### config.mk
export PLATFORM = ihp-sg13g2
export DESIGN_NAME = hatch_ctrl
export DESIGN_NICKNAME = d
export VERILOG_FILES = /design/src/rtl/hatch_ctrl.sv
export SDC_FILE = /design/constraint.sdc
export NUM_CORES = 1
export LEC_CHECK = 0
export ABC_AREA = 0
export BUFFER_PORTS_ARGS = -buffer_cell sg13g2_buf_2
export CAP_MARGIN = 40
export CORE_MARGIN = 24
export CORE_UTILIZATION = 40
export CTS_CLUSTER_DIAMETER = 120
export CTS_CLUSTER_SIZE = 5
export DETAILED_ROUTE_END_ITERATION = 6
export PLACE_DENSITY = 0.56
export SLEW_MARGIN = 20
export SYNTH_ARGS = -nofsm -noshare
export SYNTH_HDL_FRONTEND = slang
export SYNTH_SLANG_ARGS = --single-unit
### constraint.sdc
create_clock -name clk -period 2.1 [get_ports clk]
set_input_delay 0.315 -clock clk [delete_from_list [all_inputs] [get_ports clk]]
set_output_delay 0.315 -clock clk [all_outputs]
set_load 0.05 [all_outputs]
### src/rtl/hatch_ctrl.sv
`default_nettype none
`timescale 1ns/1ps
// ============================================================================
// Module   : hatch_ctrl
// Purpose  : Run controller for the egg-hatch second counter (start/pause/abort,
//            target compare, timed buzzer, hatched indication).
// Revision : 1.0 - initial release
// ============================================================================
module hatch_ctrl #(
    parameter int TICK_DIV  = 1000,
    parameter int ALARM_SEC = 5,
    parameter int W         = 5
) (
    input  logic         clk,
    input  logic         rst,
    input  logic         key_start,
    input  logic         key_pause,
    input  logic         key_clr,
    input  logic [W-1:0] cfg_target,
    input  logic [W-1:0] cnt_num,
    output logic         cnt_st,
    output logic         cnt_clr,
    output logic [2:0]   state,
    output logic [W-1:0] remaining,
    output logic         buzzer,
    output logic         hatched,
    output logic         err
);

    localparam logic [2:0] c_IDLE  = 3'd0;
    localparam logic [2:0] c_RUN   = 3'd1;
    localparam logic [2:0] c_PAUSE = 3'd2;
    localparam logic [2:0] c_ALARM = 3'd3;
    localparam logic [2:0] c_DONE  = 3'd4;

    localparam int            c_PW       = (TICK_DIV > 1) ? $clog2(TICK_DIV) : 1;
    localparam logic [c_PW-1:0] c_PRE_MAX = c_PW'(TICK_DIV - 1);
    localparam logic [3:0]    c_SEC_LAST = 4'(ALARM_SEC - 1);

    // Key vectors are indexed 0=start, 1=pause, 2=clr.
    logic [2:0]      r_s0, r_s1, r_s2, r_arm;
    logic [1:0]      r_vld;
    logic [2:0]      w_ev;
    logic [2:0]      r_state, w_next;
    logic [W-1:0]    r_target;
    logic [c_PW-1:0] r_pre;
    logic [3:0]      r_sec;
    logic            r_cnt_st, r_cnt_clr, r_err;
    logic            w_clr_p, w_err_p, w_latch;
    logic [W-1:0]    w_rem;

    // A key only arms once it has been seen low after reset, so a key held
    // through reset release cannot fire a spurious event.
    always_ff @(posedge clk or negedge rst) begin
        if (!rst) begin
            r_s0  <= '0;
            r_s1  <= '0;
            r_s2  <= '0;
            r_arm <= '0;
            r_vld <= '0;
        end else begin
            r_s0  <= {key_clr, key_pause, key_start};
            r_s1  <= r_s0;
            r_s2  <= r_s1;
            r_vld <= {r_vld[0], 1'b1};
            r_arm <= r_arm | ({3{r_vld[1]}} & ~r_s1);
        end
    end

    assign w_ev = r_s1 & ~r_s2 & r_arm;

    always_comb begin
        w_next  = r_state;
        w_clr_p = 1'b0;
        w_err_p = 1'b0;
        w_latch = 1'b0;
        case (r_state)
            c_IDLE, c_DONE: begin
                if (w_ev[0]) begin
                    if (cfg_target != '0) begin
                        w_next  = c_RUN;
                        w_clr_p = 1'b1;
                        w_latch = 1'b1;
                    end else begin
                        w_err_p = 1'b1;
                    end
                end
            end
            c_RUN: begin
                // While the clear pulse is out, cnt_num still shows the previous run.
                if (w_ev[1])
                    w_next = c_PAUSE;
                else if (!r_cnt_clr && (cnt_num >= r_target))
                    w_next = c_ALARM;
            end
            c_PAUSE: begin
                if (w_ev[0] || w_ev[1])
                    w_next = c_RUN;
            end
            c_ALARM: begin
                if (w_ev[0] || w_ev[1])
                    w_next = c_DONE;
                else if ((r_pre == c_PRE_MAX) && (r_sec == c_SEC_LAST))
                    w_next = c_DONE;
            end
            default: w_next = c_IDLE;
        endcase
        if (w_ev[2]) begin
            w_next  = c_IDLE;
            w_clr_p = 1'b1;
            w_err_p = 1'b0;
            w_latch = 1'b0;
        end
    end

    always_ff @(posedge clk or negedge rst) begin
        if (!rst) begin
            r_state   <= c_IDLE;
            r_target  <= '0;
            r_cnt_st  <= 1'b0;
            r_cnt_clr <= 1'b0;
            r_err     <= 1'b0;
            r_pre     <= '0;
            r_sec     <= '0;
        end else begin
            r_state   <= w_next;
            r_cnt_clr <= w_clr_p;
            r_err     <= w_err_p;
            // Run-enable rises one cycle after RUN entry, never alongside cnt_clr.
            r_cnt_st  <= (r_state == c_RUN) && (w_next == c_RUN);
            if (w_latch)
                r_target <= cfg_target;
            if ((w_next == c_ALARM) && (r_state != c_ALARM)) begin
                r_pre <= '0;
                r_sec <= '0;
            end else if (r_state == c_ALARM) begin
                if (r_pre == c_PRE_MAX) begin
                    r_pre <= '0;
                    r_sec <= r_sec + 4'd1;
                end else begin
                    r_pre <= r_pre + 1'b1;
                end
            end
        end
    end

    always_comb begin
        w_rem = '0;
        if ((r_state == c_RUN) || (r_state == c_PAUSE)) begin
            if (r_cnt_clr)
                w_rem = r_target;
            else if (cnt_num < r_target)
                w_rem = r_target - cnt_num;
        end
    end

    assign cnt_st    = r_cnt_st;
    assign cnt_clr   = r_cnt_clr;
    assign err       = r_err;
    assign state     = r_state;
    assign remaining = w_rem;
    assign buzzer    = (r_state == c_ALARM);
    assign hatched   = (r_state == c_DONE);

endmodule
`default_nettype wire

# Yosys cells after proc, flatten, opt, wreduce, memory -nomap -nowiden
# Index checks and enable logic that the tools add are counted.
[totals] latch_bits=0 mem_count=0 elab_cells=72 in_bits=15 romBits=0 regBits=39 mem_bits_rw=0 out_inout_bits=13
[classes] n_lt_le_gt_ge=2 reduce_logical=13 n_addsub=3 bitwise_logic=6 shift=0 n_div=0 eq_ne=9 n_mul=0 n_mux=27
[ops] op="2-to-1 mux 10 bit" count=3
[ops] op="2-to-1 mux 3 bit" count=8
[ops] op="2-to-1 mux 5 bit" count=3
[ops] op="2-to-1 mux 4 bit" count=3
[ops] op="case mux 3 bit (4 select lines)" count=1
[ops] op="adder 10 x 1 -> 10 bit (second input constant)" count=1
[ops] op="== test 10 bit (second input constant)" count=1
[ops] op="AND 3 bit" count=3
[ops] op="== test 3 x 2 -> 1 bit (second input constant)" count=3
[ops] op="2-to-1 mux 1 bit" count=9
[ops] op="== test 3 x 1 -> 1 bit (second input constant)" count=2
[ops] op="inverter 3 bit" count=2
[ops] op=">= comparator 5 bit" count=1
[ops] op="< comparator 5 bit" count=1
[ops] op="nonzero test 5 bit" count=1
[ops] op="subtractor 5 bit" count=1
[ops] op="adder 4 x 1 -> 4 bit (second input constant)" count=1
[ops] op="== test 4 x 3 -> 1 bit (second input constant)" count=1
[ops] op="logical AND 1 bit" count=4
[ops] op="nonzero test 2 bit" count=2
[ops] op="== test 3 bit (second input constant)" count=1
[ops] op="zero test 3 bit" count=1
[ops] op="!= test 3 x 2 -> 1 bit (second input constant)" count=1
[ops] op="OR 3 bit" count=1
[ops] op="4 further kinds" count=5

# Longest topological paths before layout
# Gate-level depths: netlist of the first run.
[depth] ltp_word=11 ltp_mapped=8

# Worst setup path before layout of the first run
# Ideal clock, no wire load.
[synth_path] path_type="register to output" from="register r_state[0] (netlist: state[0])" to="output port remaining[3]" path_slack_ns=0.331 path_stages_with_launch=7 arrival_time_ns=1.454 path_buffers=1 cell_sequence="dfrbpq_1 buf_4 xor2_1 nand2_1 nor3_1 a22oi_1 o21ai_1"
[synth_via] elab_chain_cells=3
[synth_rtl] item="start: declaration" line="44" text="logic [2:0] r_state, w_next;"
[synth_rtl] item="start signal: assignment" line="118" text="r_state <= c_IDLE;"
[synth_rtl] item="start signal: assignment" line="126" text="r_state <= w_next;"
[synth_rtl] item="== test 3 x 1 -> 1 bit or == test 3 x 2 -> 1 bit (tied branches)" line="149" text="if ((r_state == c_RUN) || (r_state == c_PAUSE)) begin"
[synth_rtl] item="logical OR 1 bit (*)" line="149"
[synth_rtl] item="2-to-1 mux 5 bit (*)" line="149"
[synth_rtl] item="end: declaration" line="24" text="output logic [W-1:0] remaining,"
# Mark *: on every way between the ends. The rest lies on a longest branch, timed or not.

# Worst setup path in the final report of the first run
[layout_path] from="register r_state[0] (netlist: state[0])" to="output port remaining[2]"
# The elaborated chain is that of the path after synthesis.

==> results of run 1 <==
==> sequential cells by signal (all words and copies together), names as in the netlist <==
| register | cells |
|---|---|
| r_sec | 4 |
| state | 3 |
| cnt_clr | 1 |
| r_s0 | 3 |
| r_vld | 2 |
| r_s1 | 3 |
| r_s2 | 3 |
| err | 1 |
| r_arm | 3 |
| r_pre | 10 |
| cnt_st | 1 |
| r_target | 5 |
==> cell usage in the layout, fill, tap and decap left out, types with 6 or more instances in the layout <==
master and count:
buf_2 28, and2_1 6, o21ai_1 27, nor3_1 12, nand2_1 21, buf_4 9, buf_1 13, inv_1 32
a22oi_1 10, a21oi_1 9, nor2_1 19, dfrbpq_1 39
==> worst max-delay path: cells and delay by family (launching register included) <==
| family | cells | cell delay (ns) |
|---|---|---|
| and+or+nand+nor | 2 | 0.33 |
| buffers and inverters | 2 | 0.31 |
| AOI/OAI and AO/OA | 2 | 0.20 |
| xor gates and xnor gates | 1 | 0.14 |
| DFF | 1 | 0.23 |
==> power groups by stage <==
| stage | Sequential (mW) | Combinational (mW) | Clock, mW |
|---|---|---|---|
| 6_report | 1.37 | 0.714 | 0.320 |
| 4_1_cts | 1.37 | 0.714 | 0.335 |
| 3_3_place_gp | 1.38 | 0.709 | 0 |
| 3_5_place_dp | 1.38 | 0.710 | 0 |
| 2_1_floorplan | 1.39 | 0.516 | 0 |
| 5_1_grt | 1.40 | 0.797 | 0.359 |
==> through the flow <==
stage               cells  hold slack [ns]  instance area [µm²]
global placement      272            0.185                 4010
floorplan             237            0.184                 3720
global route          282            0.153                 4150
detailed placement    272            0.187                 4010
CTS                   282            0.167                 4150
finish                282            0.179                 4150
==> per-layer routing <==
layer / GRT usage [%] / up-vias / routed length, µm
Metal2: 10.2 / 713 / 3250
Metal5: 0 / - / 0
Metal4: 0 / 0 / 76
Metal3: 7.06 / 15 / 2980
Metal1: - / 931 / -
==> area by class of cell <==
cell class              instances  area [µm²]
clock inverters                 1        5.44
flip-flops and latches         39        1910
tie cells                       1        7.26
clock buffers                   9         131
multi-input cells             160        1580
inverters                      31         169
repair buffers                 41         348
fillers                       530        4550
==> worst paths after layout <==
| kind | startpoint | endpoint | slack, ns | cells past startpoint |
|---|---|---|---|---|
| min in group asynchronous | rst | r_pre[6] | 0.29 | 1 |
| worst max register to register | r_s1[0] | r_pre[4] | 0.54 | 7 |
| worst min-delay path | key_clr | r_s0[2] | 0.18 | 1 |
| worst max-delay path | state[0] | remaining[2] | 0.34 | 7 |
| max in group asynchronous | rst | r_sec[2] | 1.31 | 3 |
| worst min register to register | r_s0[1] | r_s1[1] | 0.20 | 0 |
==> logic make-up after synthesis <==
group,Yosys count,share of synthesized area (%)
AND/OR/NAND/NOR,94,22.6
AO/OA/AOI/OAI,55,15.0
flip-flops,39,51.3
buffers and inverters,37,6.14
XOR/XNOR,6,2.34
multiplexers,5,2.44
other,1,0.195
==> what timing repair did <==
item,CTS,global route
hold buffers,0,0
resized for setup,0,1
setup endpoints to repair,0,2
==> out/qor.txt, run 1 <==
outcome -> finished clean
H-tree depth -> 3
iteration-0 DRC count of the detailed router -> 116
count of cell types in the netlist -> 31
Rows -> 24
Worst-Skew Late Latency -> 0.22 ns
Clock transition at path regs -> 0.04 ns
hold crit path type -> input pin to flip-flop
crit-path max cell delay -> 0.23 ns
Fin. Hold Viols -> 0
Port Buf Inserts -> 27
first-pass iteration count of the detailed router -> 4
CTS Root Cell -> buf_4
worst-path maximum fanout -> 6
Slowest cell on crit path -> dfrbpq_1
DR vias/cell -> 5.88
P per Cell Area -> 578 nW/µm²
# clock sinks -> 39
Mapped Cells -> 237
Yosys reg bits -> 39
final worst slack -> 0.340 ns
required time of the critical path -> 1.78 ns
die width -> 144 µm
share of layout cells above drive strength 1 -> 14.5%
wirelength, routed -> 6.30 mm
DRT antenna net count -> 0
Clk pwr share -> 13.3%
total negative slack -> 0 ns
synthesized area -> 3720 µm²
first-pass GRT wire length -> 10.1 mm
Placeable Area -> 8710 µm²
startpoint types -> flip-flop
Peak VDD IR -> 4.20 mV
initial antenna violation count -> 0
top post-synthesis cells by area -> dfrbpq_1 51%, o21ai_1 6.6%, inv_1 4.5%
Total Power -> 2.40 mW
most frequent cell after synthesis -> dfrbpq_1
GRT Util Overall -> 4.24%
combinational power share -> 29.7%
Mean Syn Cell Area -> 15.7 µm²
Final HPWL DP -> 4.90 mm
Final setup viols -> 0
Critical Setup Path Class -> flip-flop to output pin
f_max -> 568 MHz
Sw Share -> 30.4%
Final Util -> 47.7%
Final nets -> 298
Synth top area share -> 51.3%
Die Footprint -> 20900 µm²
Layout area overhead -> 11.6%
Seq pwr share -> 57.0%
CP cell instances -> buf_1 -> xor2_1 -> nand2_1 -> nor3_2 -> a22oi_1 -> o21ai_1 -> buf_2
critical path data arrival time -> 1.45 ns
Final min period -> 1.76 ns
Initial Util -> 42.8%
register area share after synthesis -> 51.3%
Die Ht -> 144 µm
RSZ-0062 raised after global routing -> false
antenna diode count -> 0
Synth Warn # -> 1
# IOs -> 28
dpl ws -> 0.398 ns
synth cell count leaders -> 39 x dfrbpq_1, 31 x inv_1, 27 x o21ai_1, 21 x nand2_1, 19 x nor2_1
final setup skew -> 0.00200 ns
Syn Nets -> 252
switching power -> 0.731 mW
period utilization -> 83.8%
total gr overflow -> 0
DR vias -> 1659
TritonCTS buffer count -> 9
largest net degree at the start of global routing -> 9
MaxCap Viol Count -> 0
max-fanout violation count -> 0
Top FF cell, synth -> dfrbpq_1
DR DRC count -> 0
TAP cells -> 0
post-CTS setup buffer count -> 0
Slew Limit Fails -> 0
CTS tree -> built
crit path capture type -> output pin
WL per Instance -> 22.3 µm
Pint -> 1.67 mW
Slew headroom -> 86.5%
vias in the first global route -> 1688
Leak -> 300 nW
GPL Wtd Cong -> 0.466
Yosys top cell by area -> dfrbpq_1
CTS Buffer Depth -> 2
Least-Margin Pin Slew -> 0.340 ns
(Power assumes the default switching activity.)
==> run 2, diff against run 1 <==
Settings changed: PLACE_DENSITY 0.56 to 0.58.
Clock period 2.1 ns to 1.5 ns, I/O delays scaled along.
==> run 2 against run 1 <==
  * The flow now finishes with violations (setup timing)
  * Clock skew increased by 0.0034 ns
  * Routed wire length increased by 4.0%
  * Core utilization increased by 2.9 points
  * Critical endpoint is now remaining[3]
  * Largest power group unchanged
==> out/qor.txt, run 2 (synthesized netlist as in run 1, its figures left out) <==
outcome -> finished, violations left (was finished clean)
failing checks -> setup timing
R2R Path End -> r_pre[7] (was r_pre[4])
worst-path maximum fanout -> 6 (unchanged)
antenna diode count -> 0 (unchanged)
WL per Instance -> 21.6 µm (was 22.3 µm)
dpl cells -> 278 (was 272)
iteration-0 DRC count of the detailed router -> 69 (was 116)
Initial Util -> 42.8% (unchanged)
Worst Reg-to-Reg Cells -> 10 (was 7)
Metal4 Wirelength -> 91 µm (was 76 µm)
Final min period -> 1.51 ns
Hold Path Origin -> key_pause (was key_clr)
Slew headroom -> 87.9% (was 86.5%)
DRT antenna net count -> 0 (unchanged)
Die Ht -> 144 µm (unchanged)
Die Footprint -> 20900 µm² (unchanged)
Final setup viols -> 1 (was 0)
Peak VDD IR -> 9.61 mV (was 4.20 mV)
first-pass GRT wire length -> 10.8 mm (was 10.1 mm)
DR vias -> 1781 (was 1659)
required time of the critical path -> 1.27 ns (was 1.78 ns)
initial antenna violation count -> 0 (unchanged)
hold-fix buffers at CTS -> 0 (unchanged)
total negative slack -> -0.00897 ns (was 0 ns)
critical path data arrival time -> 1.28 ns (was 1.45 ns)
WL Metal2 -> 3.30 mm (was 3.25 mm)
Largest register FFs -> 10 (unchanged)
first-pass iteration count of the detailed router -> 4 (unchanged)
Clock transition at path regs -> 0.04 ns (about the same)
most frequent cells in the layout -> 34 x dfrbpq_1, 33 x buf_1, 30 x inv_1, 27 x o21ai_1, 24 x buf_2 (was 39 x dfrbpq_1, 32 x inv_1, 28 x buf_2, 27 x o21ai_1, 21 x nand2_1)
# clock sinks -> 39 (unchanged)
TritonCTS buffer count -> 9 (unchanged)
largest register by flop count -> r_pre (unchanged)
final non-filler cell total -> 304 (was 282)
Layout area overhead -> 18.3% (was 11.6%)
Total Power -> 3.56 mW (was 2.40 mW)
DR vias/cell -> 5.86 (was 5.88)
die width -> 144 µm (unchanged)
RSZ-0062 raised after global routing -> true (was false)
wirelength, routed -> 6.55 mm (was 6.30 mm)
CTS tree -> built (unchanged)
vias in the first global route -> 1821 (was 1688)
reg-to-reg slack, setup -> 0.18 ns (was 0.54 ns)
# IOs -> 28 (unchanged)
final worst slack -> -0.00897 ns (was 0.340 ns)
P per Cell Area -> 808 nW/µm² (was 578 nW/µm²)
GRT Util Overall -> 4.43% (was 4.24%)
Worst-Skew Late Latency -> 0.22 ns (about the same)
Rows -> 24 (unchanged)
Critical Setup Path Class -> flip-flop to output pin (unchanged)
share of layout cells above drive strength 1 -> 17.8% (was 14.5%)
max-fanout violation count -> 0 (unchanged)
largest net degree at the start of global routing -> 9 (unchanged)
Metal3 routed WL -> 3.16 mm (was 2.98 mm)
number of fill cells -> 514 (was 530)
period utilization -> 101%
hold depth -> 1 (unchanged)
H-tree depth -> 3 (unchanged)
commonest non-fill, non-tap cell in the layout -> dfrbpq_1 (unchanged)
Final HPWL DP -> 5.12 mm (was 4.90 mm)
worst r2r src -> r_target[1] (was r_s1[0])
hold worst-path end -> r_s0[1] (was r_s0[2])
Leak -> 288 nW (was 300 nW)
Fin. Hold Viols -> 0 (unchanged)
MaxCap Viol Count -> 0 (unchanged)
DR DRC count -> 0 (unchanged)
GPL Wtd Cong -> 0.485 (was 0.466)
Final nets -> 315 (was 298)
Least-Margin Pin Slew -> 0.303 ns (was 0.340 ns)
CTS Buffer Depth -> 2 (unchanged)
crit path capture type -> output pin (unchanged)
dpl ws -> 0.0784 ns (was 0.398 ns)
final setup skew -> 0.00542 ns (was 0.00200 ns)
total gr overflow -> 0 (unchanged)
TAP cells -> 0 (unchanged)
CTS Root Cell -> buf_4 (unchanged)
largest registers -> r_pre: 10 flops, r_target: 5 flops, r_sec: 4 flops (unchanged)
Slew Limit Fails -> 0 (unchanged)
Placeable Area -> 8710 µm² (unchanged)
Port Buf Inserts -> 27 (unchanged)
f_max -> 663 MHz
startpoint types -> flip-flop (unchanged)
hold crit path type -> input pin to flip-flop (unchanged)
-- run 2: cell count changes in the layout (fill, tap and decap cells not counted), moves of 2 or more --
cell	previous run	this run
dfrbpq_2	0	5
inv_1	32	30
dfrbpq_1	39	34
buf_8	0	2
inv_2	0	2
a21oi_1	9	7
buf_4	9	13
buf_1	13	33
buf_2	28	24
a21oi_2	0	2
-- run 2: worst max path at each step --
stage                            from            to  cells after the start
final                     r_target[1]  remaining[3]                      7
after global routing      r_target[2]  remaining[2]                      7
after CTS                 r_target[1]  remaining[3]                      7
after detailed placement   cnt_num[1]  remaining[3]                      8
after global placement     cnt_num[1]  remaining[0]                      8
after floorplan              state[0]  remaining[3]                      6
-- run 2: critical path: stages, from the launching register on --
cell and delay (ns):
dfrbpq_2 0.21, inv_2 0.04, o21ai_1 0.13, a221oi_1 0.12
nor3_2 0.20, a22oi_1 0.09, o21ai_1 0.12, buf_4 0.16
-- run 2: final cells by class --
class,count,area (µm²),share of cell area (%)
Tie cell,1,7.26,0.165
Clock buffer,14,167,3.79
Sequential cell,39,1920,43.6
Clock inverter,1,5.44,0.124
Timing Repair Buffer,58,526,11.9
Inverter,31,172,3.91
Multi-Input combinational cell,160,1610,36.5
-- run 2: where the power goes --
part / internal (mW) / switching, mW
sequential: 1.77 / 0.164
clock: 0.259 / 0.223
combinational: 0.466 / 0.679
-- run 2: per-stage QoR --
stage / cell area (µm²) / hold WS [ns] / util (%)
after floorplan: 3740 / 0.184 / -
after global placement: 4080 / 0.185 / 46.9
after detailed placement: 4080 / 0.186 / 46.9
after CTS: 4350 / 0.0757 / 50.0
after global routing: 4400 / 0.0595 / 50.6
final: 4400 / 0.0893 / 50.6
-- run 2: timing repair --
item	in CTS	in global routing
setup buffers	9	5
gates resized for setup	9	7
endpoints found under the hold margin	0	0
pin swaps	5	15
endpoints found under the setup margin	5	19
-- run 2: metal layers --
metal	track usage, %	up-vias	part of all wire (%)
Metal1	-	970	-
Metal2	10.1	787	50
Metal3	7.85	24	48
Metal4	0	0	1.4
Metal5	0	-	0
==> run 3, diff against run 2 <==
Settings changed: CORE_UTILIZATION 40 to 45, PLACE_DENSITY 0.58 to 0.64.
==> run 3 against run 2 <==
  * The run still ends with setup timing unresolved
  * Hold slack lost 0.0070 ns
  * Clock skew is 0.0031 ns higher
  * Sequential cell count did not move
  * Count of clock-buffer cells in the layout unchanged
==> out/qor.txt, run 3 (synthesized netlist as in run 1, its figures left out) <==
TritonCTS buffer count -> 9 (unchanged)
DR vias/cell -> 5.82 (was 5.86)
vias in the first global route -> 1735 (was 1821)
total gr overflow -> 0 (unchanged)
# IOs -> 28 (unchanged)
iteration-0 DRC count of the detailed router -> 101 (was 69)
Initial Util -> 47.2% (was 42.8%)
post-placement cell area -> 4080 µm² (about the same)
Rows -> 23 (was 24)
wirelength, routed -> 6.31 mm (was 6.55 mm)
required time of the critical path -> 1.27 ns (about the same)
Placeable Area -> 7890 µm² (was 8710 µm²)
Final HPWL DP -> 4.85 mm (was 5.12 mm)
GRT Util Overall -> 4.55% (was 4.43%)
share of layout cells above drive strength 1 -> 19.5% (was 17.8%)
failing checks -> setup timing (unchanged)
CTS Buffer Depth -> 2 (unchanged)
DR DRC count -> 0 (unchanged)
Worst-Skew Late Latency -> 0.23 ns (was 0.22 ns)
CTS Root Cell -> buf_4 (unchanged)
hold-fix buffers at CTS -> 0 (unchanged)
outcome -> finished, violations left (unchanged)
DR vias -> 1759 (was 1781)
Least-Margin Pin Slew -> 0.306 ns (was 0.303 ns)
worst-path maximum fanout -> 5 (was 6)
most frequent cells in the layout -> 35 x dfrbpq_1, 30 x buf_1, 29 x inv_1, 27 x o21ai_1, 23 x buf_2 (was 34 x dfrbpq_1, 33 x buf_1, 30 x inv_1, 27 x o21ai_1, 24 x buf_2)
Final nets -> 313 (was 315)
commonest non-fill, non-tap cell in the layout -> dfrbpq_1 (unchanged)
max-fanout violation count -> 0 (unchanged)
Total Power -> 3.58 mW (was 3.56 mW)
largest registers -> r_pre: 10 flops, r_target: 5 flops, r_sec: 4 flops (unchanged)
first-pass iteration count of the detailed router -> 4 (unchanged)
f_max -> 665 MHz (was 663 MHz)
Leak -> 239 nW (was 288 nW)
dpl ws -> 0.0689 ns (was 0.0784 ns)
Die Ht -> 139 µm (was 144 µm)
hold crit path type -> input pin to flip-flop (unchanged)
P per Cell Area -> 809 nW/µm² (was 808 nW/µm²)
WL per Instance -> 20.9 µm (was 21.6 µm)
first-pass GRT wire length -> 10.0 mm (was 10.8 mm)
Slew Limit Fails -> 0 (unchanged)
TAP cells -> 0 (unchanged)
Final setup viols -> 2 (was 1)
largest register by flop count -> r_pre (unchanged)
Final min period -> 1.50 ns (was 1.51 ns)
H-tree depth -> 3 (unchanged)
MaxCap Viol Count -> 0 (unchanged)
Port Buf Inserts -> 27 (unchanged)
critical path data arrival time -> 1.28 ns (about the same)
DRT antenna net count -> 0 (unchanged)
# clock sinks -> 39 (unchanged)
startpoint types -> flip-flop (unchanged)
Peak VDD IR -> 8.37 mV (was 9.61 mV)
period utilization -> 100% (was 101%)
die width -> 139 µm (was 144 µm)
final setup skew -> 0.00850 ns (was 0.00542 ns)
final instance area -> 4420 µm² (was 4400 µm²)
crit path capture type -> output pin (unchanged)
largest net degree at the start of global routing -> 9 (unchanged)
Critical Setup Path Class -> flip-flop to output pin (unchanged)
CTS tree -> built (unchanged)
Largest register FFs -> 10 (unchanged)
Fin. Hold Viols -> 0 (unchanged)
RSZ-0062 raised after global routing -> true (unchanged)
Die Footprint -> 19300 µm² (was 20900 µm²)
initial antenna violation count -> 0 (unchanged)
GPL Wtd Cong -> 0.499 (was 0.485)
Slew headroom -> 87.8% (was 87.9%)
Clock transition at path regs -> 0.04 ns (about the same)
final worst slack -> -0.00409 ns (was -0.00897 ns)
Layout area overhead -> 18.7% (was 18.3%)
antenna diode count -> 0 (unchanged)
==> run 3: changes by cell type in the layout (fill, tap and decap cells not counted), moves of 2 or more <==
cell	delta
nand2_1	-3
buf_1	-3
nand2_2	+3
buf_4	+2
==> run 3: metal layers <==
layer / track usage, % / up-vias / part of all wire, % / wire length [µm]
Metal5: 0 / - / 0 / 0
Metal1: - / 968 / - / -
Metal3: 7.55 / 22 / 46 / 2930
Metal4: 0 / 0 / 1.5 / 92
Metal2: 11.0 / 769 / 52 / 3290
==> run 3: repair_timing <==
| action | CTS | global route |
|---|---|---|
| pin swaps | 3 | 10 |
| setup buffers | 3 | 7 |
| setup endpoints to repair | 6 | 16 |
| hold endpoints to repair | 0 | 0 |
| resized for setup | 13 | 9 |
==> run 3: path summary, 6_finish.rpt <==
| kind | from | endpoint | cells past startpoint | slack (ns) |
|---|---|---|---|---|
| min | key_clr | r_s0[2] | 1 | 0.08 |
| max reg2reg | r_s1[0] | r_pre[5] | 9 | 0.10 |
| max | r_target[1] | remaining[2] | 8 | -0.004 |
| min reg2reg | r_vld[0] | r_vld[1] | 0 | 0.20 |
| max in group asynchronous | rst | cnt_clr | 3 | 0.86 |
| min in group asynchronous | rst | r_s2[0] | 1 | 0.24 |
==> run 3: final cells by class <==
type                    count  area (µm²)
fillers                   439        3470
repair buffers             56         524
clock buffers              14         167
flip-flops and latches     39        1920
tie cells                   1        7.26
inverters                  31         174
clock inverters             1        5.44
multi-input cells         160        1620
==> run 3: through the flow <==
step | util (%) | hold slack, ns | cells | setup TNS (ns)
6_report | 56.0 | 0.0822 | 302 | -0.00579
3_3_place_gp | 51.7 | 0.184 | 277 | 0
4_1_cts | 54.9 | 0.0745 | 295 | 0
3_5_place_dp | 51.7 | 0.186 | 277 | 0
2_1_floorplan | - | 0.184 | 237 | -0.0144
5_1_grt | 56.0 | 0.0558 | 302 | -0.498
==> run 3: power breakdown <==
group          switching (mW)  internal [mW]
registers               0.165           1.76
logic                   0.682          0.466
clock network           0.239          0.259
total                    1.09           2.49
==> run 3: worst max-delay path, stage by stage (launching register included) <==
cell and delay [ns]:
dfrbpq_2 0.20, inv_2 0.03, o21ai_1 0.13, a221oi_1 0.12
nor3_2 0.19, buf_2 0.14, nand2_2 0.04, o21ai_1 0.05
buf_4 0.15
